**src/rtl/seq_det_pkg.sv**
```systemverilog
// Shared types and defaults for the parametrised serial-pattern detector.
package seq_det_pkg;

   typedef enum logic {
      FILL  = 1'b0,
      ARMED = 1'b1
   } state_e;

   localparam int         DEF_PAT_W = 4;
   localparam logic [3:0] DEF_PAT   = 4'b1101;
   localparam int         DEF_CNT_W = 8;

   // The fill counter must hold values up to PAT_W-1, with one bit of headroom.
   function automatic int fill_w(input int pat_w);
      return $clog2(pat_w) + 1;
   endfunction

endpackage

```
**src/rtl/seq_hist_reg.sv**
```systemverilog
// History shift register of accepted bits, with a saturating fill counter
// that tracks how many bits have arrived since the last clear.
module seq_hist_reg
   import seq_det_pkg::*;
#(
   parameter int PAT_W  = DEF_PAT_W,
   parameter int FILL_W = fill_w(PAT_W)
) (
   input  logic              clk,
   input  logic              rst,
   input  logic              shift,
   input  logic              clear,
   input  logic              fill_clr,
   input  logic              in_bit,
   output logic [PAT_W-1:0]  seq,
   output logic [FILL_W-1:0] fill
);

   localparam logic [FILL_W-1:0] FILL_MAX = FILL_W'(PAT_W - 1);
   localparam logic [FILL_W-1:0] FILL_ONE = FILL_W'(1);

   logic [PAT_W-1:0]  seq_d,  seq_q;
   logic [FILL_W-1:0] fill_d, fill_q;

   // Clear wins over shift; fill_clr restarts the count while the bit still shifts in.
   always_comb begin
      seq_d  = seq_q;
      fill_d = fill_q;
      if (clear) begin
         seq_d  = '0;
         fill_d = '0;
      end else if (shift) begin
         seq_d = {seq_q[PAT_W-2:0], in_bit};
         if (fill_clr) begin
            fill_d = '0;
         end else if (fill_q < FILL_MAX) begin
            fill_d = fill_q + FILL_ONE;
         end else begin
            fill_d = fill_q;
         end
      end else begin
         seq_d  = seq_q;
         fill_d = fill_q;
      end
   end

   // History and fill registers.
   always_ff @(posedge clk or negedge rst) begin
      if (!rst) begin
         seq_q  <= '0;
         fill_q <= '0;
      end else begin
         seq_q  <= seq_d;
         fill_q <= fill_d;
      end
   end

   assign seq  = seq_q;
   assign fill = fill_q;

endmodule

```
**src/rtl/seq_detector_param.sv**
```systemverilog
// Runtime-programmable Mealy serial-pattern detector with overlap modes,
// input qualifier and saturating match counter.
module seq_detector_param
   import seq_det_pkg::*;
#(
   parameter int               PAT_W       = DEF_PAT_W,
   parameter logic [PAT_W-1:0] DEFAULT_PAT = PAT_W'(DEF_PAT),
   parameter int               CNT_W       = DEF_CNT_W
) (
   input  logic             clk,
   input  logic             rst,
   input  logic             in_valid,
   input  logic             in,
   input  logic             cfg_load,
   input  logic [PAT_W-1:0] cfg_pat,
   input  logic             cfg_overlap,
   output logic             out,
   output logic [PAT_W-1:0] seq,
   output logic [CNT_W-1:0] match_cnt
);

   localparam int                FILL_W   = fill_w(PAT_W);
   localparam logic [FILL_W-1:0] ARM_FROM = FILL_W'(PAT_W - 2);
   localparam logic [CNT_W-1:0]  CNT_MAX  = {CNT_W{1'b1}};
   localparam logic [CNT_W-1:0]  CNT_ONE  = CNT_W'(1);

   logic [PAT_W-1:0]  pat_d, pat_q;
   logic              ovl_d, ovl_q;
   state_e            state_d, state_q;
   logic [CNT_W-1:0]  cnt_d, cnt_q;

   logic              accept_s;
   logic              match_s;
   logic [PAT_W-1:0]  window_s;
   logic [PAT_W-1:0]  seq_s;
   logic [FILL_W-1:0] fill_s;

   seq_hist_reg #(
      .PAT_W  (PAT_W),
      .FILL_W (FILL_W)
   ) u_hist (
      .clk      (clk),
      .rst      (rst),
      .shift    (accept_s),
      .clear    (cfg_load),
      .fill_clr (match_s & ~ovl_q),
      .in_bit   (in),
      .seq      (seq_s),
      .fill     (fill_s)
   );

   // A bit arriving with a config load is dropped, so it can never complete a match.
   always_comb begin
      accept_s = in_valid & ~cfg_load;
      window_s = {seq_s[PAT_W-2:0], in};
      match_s  = (state_q == ARMED) && accept_s && (window_s == pat_q);
   end

   // Pattern and mode registers are only written by the load strobe.
   always_comb begin
      pat_d = pat_q;
      ovl_d = ovl_q;
      if (cfg_load) begin
         pat_d = cfg_pat;
         ovl_d = cfg_overlap;
      end else begin
         pat_d = pat_q;
         ovl_d = ovl_q;
      end
   end

   // FSM next state: arm when the accepted bit completes the window.
   always_comb begin
      state_d = state_q;
      if (cfg_load) begin
         state_d = FILL;
      end else begin
         case (state_q)
            FILL: begin
               if (accept_s && (fill_s == ARM_FROM)) begin
                  state_d = ARMED;
               end else begin
                  state_d = FILL;
               end
            end
            ARMED: begin
               if (match_s && !ovl_q) begin
                  state_d = FILL;
               end else begin
                  state_d = ARMED;
               end
            end
            default: state_d = FILL;
         endcase
      end
   end

   // Saturating match counter.
   always_comb begin
      cnt_d = cnt_q;
      if (cfg_load) begin
         cnt_d = '0;
      end else if (match_s && (cnt_q != CNT_MAX)) begin
         cnt_d = cnt_q + CNT_ONE;
      end else begin
         cnt_d = cnt_q;
      end
   end

   // Control registers.
   always_ff @(posedge clk or negedge rst) begin
      if (!rst) begin
         pat_q   <= DEFAULT_PAT;
         ovl_q   <= 1'b1;
         state_q <= FILL;
         cnt_q   <= '0;
      end else begin
         pat_q   <= pat_d;
         ovl_q   <= ovl_d;
         state_q <= state_d;
         cnt_q   <= cnt_d;
      end
   end

   assign out       = match_s;
   assign seq       = seq_s;
   assign match_cnt = cnt_q;

endmodule

```
**config.mk**
```make
export PLATFORM = ihp-sg13g2
export DESIGN_NAME = seq_detector_param
export DESIGN_NICKNAME = d
export VERILOG_FILES = /design/src/rtl/seq_det_pkg.sv /design/src/rtl/seq_hist_reg.sv /design/src/rtl/seq_detector_param.sv
export SDC_FILE = /design/constraint.sdc
export NUM_CORES = 1
export LEC_CHECK = 0
export BUFFER_PORTS_ARGS = -buffer_cell sg13g2_buf_1
export CAP_MARGIN = 20
export CORE_ASPECT_RATIO = 0.7
export CORE_UTILIZATION = 30
export CTS_CLUSTER_SIZE = 8
export DETAILED_ROUTE_END_ITERATION = 10
export PLACE_DENSITY = 0.48
export SYNTH_ARGS = -nofsm -noshare
export SYNTH_HDL_FRONTEND = slang
export SYNTH_SLANG_ARGS = --single-unit
```
**constraint.sdc**
```tcl
create_clock -name clk -period 1.3 [get_ports clk]
set_clock_uncertainty 0.05 [all_clocks]
set_input_delay 0.26 -clock clk [delete_from_list [all_inputs] [get_ports clk]]
set_output_delay 0.26 -clock clk [all_outputs]
set_load 0.03 [all_outputs]
```
Word level (Yosys, flattened, before mapping)

Cells that the tools add are included.

Reductions and logical operators: 10
Equal/unequal tests: 3
Bitwise operators: 5
Muxes and demuxes: 12
Add/subtract/negate cells: 2
Magnitude comparators: 1

Operator list:

| kind                                                                         | count |
|---|---|
| 8-bit two-way mux                                                            | 2 |
| 3-bit two-way mux                                                            | 4 |
| 8-bit by 1-bit adder with 8-bit output, second input constant                | 1 |
| 4-bit two-way mux                                                            | 2 |
| 8-bit != test, second input constant                                         | 1 |
| 1-bit logical AND                                                            | 5 |
| 4-bit equality test                                                          | 1 |
| 2-bit nonzero test                                                           | 2 |
| 3-bit by 1-bit adder with 3-bit output, second input constant                | 1 |
| 3-bit by 2-bit equality test with 1-bit output, second input constant        | 1 |
| 3-bit by 2-bit less-than comparator with 1-bit output, second input constant | 1 |
| 1-bit two-way mux                                                            | 3 |
| 1-bit NOT                                                                    | 3 |
| 3-bit nonzero test                                                           | 1 |
| 1-bit AND                                                                    | 2 |
| 1-bit case mux with 2 select lines                                           | 1 |
| 2-bit AND reduction                                                          | 1 |
| 1-bit logical NOT                                                            | 1 |

Output and inout port bits: 13
Register bits after elaboration: 21
Logic and storage cells: 39

Logic depth before layout (Yosys ltp)

Gate-level depths: netlist (run 1).

Word-level depth: 8
Gate-level depth with buffers: 6
Gate-level depth less buffers: 4

Hierarchy

Synthesis (run 1) repeated with hierarchy kept, for this count alone.

Cells, all modules: 114
Area, all modules: 1,995.8 um^2

By module, submodules not included:

| module             | sequential area each (um^2) | cells each | area each (um^2) | times used |
|---|---|---|---|---|
| seq_detector_param | 685.8                       | 83         | 1,426.1          | 1 |
| seq_hist_reg       | 342.9                       | 31         | 569.7            | 1 |

Worst setup path before layout (run 1)

Ideal clock, no wire load.

Kind: flip-flop to output port
Start: register u_hist.seq_q[0], in the netlist u_hist.seq[0]
End: output out
Arrival time: 0.870 ns
Data required time: 0.990 ns
Setup slack: 0.120 ns
Stages on the path, launching flop included: 5
Cells stage by stage: dfrbpq_1 xor2_1 or3_1 buf_4 nor2_1

Cells in the longest elaborated chain, start to end: 2

RTL lines:

| what                   | line                     | source |
|---|---|---|
| from (decl)            | seq_hist_reg.sv:22       | `logic [PAT_W-1:0] seq_d, seq_q;` |
| from (signal assigned) | seq_hist_reg.sv:53       | `seq_q <= seq_d;` |
| 4-bit equality test    | seq_detector_param.sv:56 | `match_s = (state_q == ARMED) && accept_s && (window_s == pat_q);` |
| 1-bit logical AND      | seq_detector_param.sv:56 |  |
| to (decl)              | seq_detector_param.sv:17 | `output logic out,` |

No other way between the ends.

Final worst setup path (run 1)

Start: register u_hist.seq_q[2], in the netlist u_hist.seq[2]
End: output out

Same word-level chain as after synthesis.

==> results.ini, run 1 <==
[sta]
setup_viol=0
tightest_slew_ns=0.254
finalHoldViolCount=0
min_period_ns=1.24
worst_hold_slack_ns=0.145
fin_crit_sh=0.951
maxSlewHeadroom=0.899
finalMaxSlewViolations=0
fmax_ghz=0.809
setup_tns_ns=0
drv_fanout=0

[cells_and_area]
multiInputGateArea_sq_um=885
stdcell_area_sq_um=2290
area_growth_pct=13.7
fillers=416
diodes=0
finalNetCount=163
drive_above_1_share=0.0844
seq_area_sq_um=1030

[clock_network]
cts_tree=done
clock-sinks=21
clk_latency_ns=0.19
cts_htree_levels=2
cts-root-buf=buf_4
clk_path_buf_depth=2
clk_pin_slew_ns=0.04
cts_hold_buf=0
cts_buffers=5

[grt]
grt_start_max_net_pins=9
grt_pass1_wl_mm=6.18
track_usage=0.0405
grt-ovfl-total=0
antenna_found_initial=0
grt_pass1_vias=986

[critical_path]
crit_fanout=4
worstSetupEndpointType=output pin
cp_data_arrival_time_ns=0.93
rr_startpoint=u_hist.seq[2]$_DFFE_PN0P_
startpoint=u_hist.seq[2]$_DFFE_PN0P_
startpoint_type=flip-flop
critical_path_class=reg2out
crit_required_ns=0.99

[power]
combPwrFrac=0.065
power_mw=1.29
sequentialPowerShare=0.698
power_leakage_nw=254
switching_power_mw=0.216
power_frac_clock=0.236
p_int_mw=1.07
peakVddDrop_v=0.00346
power_per_cell_area_nw_per_um2=564
p_sw_frac=0.167

[detailed_routing]
avgRoutedWirePerCell_um=24.0
drt_wl_total_mm=3.70
firstDrtPassIters=4
dr.first_iter.drc_count=28
vias=918
avgViaCountPerCell=5.96
ant_nets=0
drc=0

[floorplanning]
coreArea_sq_um=6260
initial_core_util=0.321
dieArea_sq_um=13800
tapCellCount=0
fp-row-count=17
die_w_um=133
io_pins=23
die_h_um=104

[flow_run]
cap_violations=0

[synthesis]
syn_area_per_cell_sq_um=17.2
synth_cells=117
ys_seq_elements=21
synth_cell_type_count=26
synth_nets=127
yosysWarnings=1
synth-seq-area-share=0.511
synth_area_sq_um=2010

[run_status]
run_status=completed

[place]
place_congestion=0.493
placed_area_sq_um=2180
dp_hpwl_mm=2.83
io_buffers=22

[hold_path]
hp-class=in2reg
min-delay-start=cfg_pat[0]

==> layout make-up <==
cell class | count | area share
sequential | 21 | 0.450
timing repair buffer | 35 | 0.113
clock buffer | 5 | 0.0317
inverter | 5 | 0.0119
multi-input combinational | 85 | 0.387
clock inverter | 3 | 0.00714
==> power groups by stage <==
stage               Clock (mW)  Combinational, mW  Sequential, mW
floorplan                    0             0.0519           0.913
global placement             0             0.0794           0.911
detailed placement           0             0.0804           0.912
CTS                      0.312             0.0834           0.901
global route             0.339             0.0965           0.902
finish                   0.305             0.0845           0.901
==> stage by stage <==
stage / utilization / worst slack [ns] / instances
CTS: 0.364 / 0.0498 / 153
global route: 0.365 / -0.000513 / 154
floorplan: - / 0.120 / 117
detailed placement: 0.348 / 0.0541 / 144
finish: 0.365 / 0.0632 / 154
global placement: 0.348 / 0.0556 / 144
==> path summary, 6_finish.rpt <==
path,end,slack [ns],cells past startpoint
max in group asynchronous,match_cnt[0]$_DFFE_PN0P_,0.55,2
min,pat_q[0]$_DFFE_PN1P_,0.15,2
max,out,0.06,4
max reg2reg,match_cnt[6]$_DFFE_PN0P_,0.11,6
min reg2reg,u_hist.fill[2]$_DFFE_PN0P_,0.23,2
min in group asynchronous,pat_q[0]$_DFFE_PN1P_,0.35,1
==> registers in the layout (all words and copies together), names as in the netlist <==
register,count
state_q,1
u_hist.fill,3
u_hist.seq,4
ovl_q,1
match_cnt,8
pat_q,4
==> cells in the mapped netlist <==
master | count | area share
nand3b_1 | 2 | 0.013
and3_1 | 1 | 0.0063
nand3_1 | 3 | 0.014
nor3_1 | 5 | 0.023
nor4_1 | 1 | 0.0054
inv_1 | 5 | 0.014
dfrbpq_1 | 21 | 0.51
or4_1 | 1 | 0.0072
xnor2_1 | 3 | 0.022
and2_1 | 1 | 0.0045
nand2b_1 | 5 | 0.023
or2_1 | 2 | 0.0090
a21oi_1 | 11 | 0.050
nor2b_1 | 6 | 0.027
buf_4 | 2 | 0.014
nand4_1 | 8 | 0.043
nor3_2 | 1 | 0.0081
buf_1 | 3 | 0.011
nand2_1 | 6 | 0.022
or3_1 | 1 | 0.0063
xor2_1 | 1 | 0.0072
buf_8 | 1 | 0.012
o21ai_1 | 4 | 0.018
nor2_1 | 15 | 0.054
nor4_2 | 3 | 0.032
mux2_1 | 5 | 0.045
==> layout by cell type, fill, tap and decap left out, types with 2 or more instances in the layout <==
cell type | netlist | layout
buf_1 | 3 | 33
nand3_1 | 3 | 3
o21ai_1 | 4 | 4
nor4_2 | 3 | 3
buf_4 | 2 | 5
nor3_1 | 5 | 5
nand3b_1 | 2 | 2
nand2_1 | 6 | 6
buf_2 | 0 | 2
nor2b_1 | 6 | 6
nand2b_1 | 5 | 5
nand4_1 | 8 | 8
mux2_1 | 5 | 5
nor2_1 | 15 | 15
inv_1 | 5 | 8
a21oi_1 | 11 | 11
dfrbpq_1 | 21 | 21
xnor2_1 | 3 | 3
==> repair_timing <==
action	CTS	global route
resized for setup	2	2
pin swaps	1	2
setup endpoints to repair	1	5
setup buffers	1	1
==> cells by family after synthesis <==
family / Yosys count / synth area share
muxes: 5 / 0.0451
and+or+nand+nor: 61 / 0.297
buffers and inverters: 11 / 0.0505
AOI/OAI and AO/OA: 15 / 0.0676
xor gates and xnor gates: 4 / 0.0289
DFF: 21 / 0.511
==> routing by layer <==
metal | global-route usage | wire, um | vias up
Metal1 | - | - | 494
Metal2 | 0.0997 | 1980 | 422
Metal3 | 0.0664 | 1720 | 2
Metal4 | 0 | 5 | 0
Metal5 | 0 | 0 | -
==> critical path, cell delays in order, from the launching register on <==
cell and delay (ns):
dfrbpq_1 0.21, xnor2_1 0.14, or3_2 0.19, nor2_1 0.07, buf_2 0.12
No activity file was read; power rests on OpenSTA's default activity.
==> inputs of run 2 (changes only) <==
--- a/config.mk
+++ b/config.mk
@@ -7,10 +7,10 @@
 export LEC_CHECK = 0
 export BUFFER_PORTS_ARGS = -buffer_cell sg13g2_buf_1
 export CAP_MARGIN = 20
-export CORE_ASPECT_RATIO = 0.7
 export CORE_UTILIZATION = 30
 export CTS_CLUSTER_SIZE = 8
 export DETAILED_ROUTE_END_ITERATION = 10
+export GPL_TIMING_DRIVEN = 0
 export PLACE_DENSITY = 0.48
 export SYNTH_ARGS = -nofsm -noshare
 export SYNTH_HDL_FRONTEND = slang
==> run 2 against run 1 <==
Via count increased by 7.6%; sequential power increased by 0.4%; combinational power increased by 29%; critical path type unchanged; global-route usage increased by 0.44 points; core utilization increased by 1.6 points; non-clock buffer count increased by 15; total power increased by 2.0%; critical endpoint unchanged; clock-buffer cell count unchanged.
==> results.ini, run 2 (synthesized netlist as in run 1, its figures left out) <==
[grt]
grt_start_max_net_pins=9
grt_pass1_vias=1047
grt_pass1_wl_mm=6.70
grt-ovfl-total=0
antenna_found_initial=0
track_usage=0.0449

[critical_path]
critical_path_class=reg2out
r2r-end=match_cnt[4]$_DFFE_PN0P_
crit_fanout=5
worstSetupEndpointType=output pin
r2r_slack_ns=0.04
cp_data_arrival_time_ns=0.96
crit_required_ns=0.99
startpoint_type=flip-flop
ff2ff_path_depth=6
rr_startpoint=u_hist.seq[0]$_DFFE_PN0P_

[clock_network]
cts-root-buf=buf_4
cts_hold_buf=0
cts_buffers=5
cts_htree_levels=2
clk_pin_slew_ns=0.04
clk_latency_ns=0.19
clk_path_buf_depth=2
cts_tree=done
clock-sinks=21

[flow_run]
cap_violations=0

[power]
peakVddDrop_v=0.00830
power_per_cell_area_nw_per_um2=533
power_leakage_nw=256

[sta]
finalMaxSlewViolations=0
drv_fanout=0
setup_viol=0
fin_crit_sh=0.975
fmax_ghz=0.789
min_period_ns=1.27
grt_setup_unrepaired=yes
maxSlewHeadroom=0.902
finalHoldViolCount=0
tightest_slew_ns=0.247
setup_tns_ns=0

[floorplanning]
io_pins=23
dieArea_sq_um=13700
fp-row-count=21
tapCellCount=0
coreArea_sq_um=6480
die_w_um=117
die_h_um=117
initial_core_util=0.311

[hold_path]
min-delay-start=cfg_overlap
holdPathStages=2
hp-class=in2reg
min_to=ovl_q$_DFFE_PN1P_

[cells_and_area]
area_growth_pct=22.8
finalNetCount=178
final_common_cell=buf_1
drive_above_1_share=0.124
mostFrequentLayoutCells=buf_1 (46), nor2_1 (14), dfrbpq_1 (14)
fillers=440
largest_reg_flops=8
seq_area_sq_um=1040
fin_util=0.382
diodes=0
multiInputGateArea_sq_um=885

[place]
io_buffers=21
place_congestion=0.475
dp_hpwl_mm=3.12

[detailed_routing]
vias=988
avgViaCountPerCell=5.85
firstDrtPassIters=4
drc=0
dr.first_iter.drc_count=59
drt_wl_total_mm=4.12
avgRoutedWirePerCell_um=24.4
ant_nets=0

[run_status]
run_status=completed

==> run 2: cell types whose count changed in the layout (fill, tap and decap cells not counted), sizes merged <==
cell  previous run  this run
buf             40        55
==> run 2: cell type report <==
cell class	instances	share of cell area
plain buffers	4	0.0184
multi-input cells	85	0.358
clock buffers	5	0.0294
clock inverters	3	0.00661
flip-flops and latches	21	0.421
inverters	5	0.0110
repair buffers	46	0.155
==> run 2: repair_timing <==
item,in CTS,in global routing
resized for setup,11,6
setup endpoints to repair,1,1
pin swaps,3,6
setup buffers,5,10
==> run 2: worst max-delay path by stage <==
stage                                    startpoint  endpoint
after CTS                 u_hist.seq[2]$_DFFE_PN0P_       out
after global routing      u_hist.seq[0]$_DFFE_PN0P_       out
after floorplan           u_hist.seq[0]$_DFFE_PN0P_       out
after detailed placement                         in       out
final                     u_hist.seq[0]$_DFFE_PN0P_       out
after global placement                           in       out
==> run 2: metal layers <==
layer   up-vias  wire [um]  track usage
Metal1      526          -            -
Metal2      448       2210        0.117
Metal4        0         50            0
Metal5        -          0            0
Metal3       14       1860       0.0689
==> run 2: per-stage QoR <==
step / worst slack (ns) / hold WS, ns / total power [mW] / cells / cell area, sq um
floorplan: 0.120 / 0.203 / 0.965 / 117 / 2010
finish: 0.0328 / 0.140 / 1.32 / 169 / 2470
global placement: 0.0693 / 0.212 / 0.993 / 138 / 2160
detailed placement: -0.0841 / 0.221 / 1.00 / 148 / 2240
global route: -0.00999 / 0.132 / 1.37 / 169 / 2470
CTS: 0.00104 / 0.136 / 1.32 / 161 / 2400
==> run 2: power by group <==
group	internal (mW)	switching, mW	total, mW
logic	0.0500	0.0587	0.109
registers	0.896	0.00901	0.905
clock network	0.149	0.154	0.303
==> run 2: critical path, cell delays in order (launching register included) <==
cell and delay, ns:
dfrbpq_2 0.19, xor2_1 0.12, or3_1 0.21, buf_8 0.10
nor2_2 0.06, buf_8 0.09
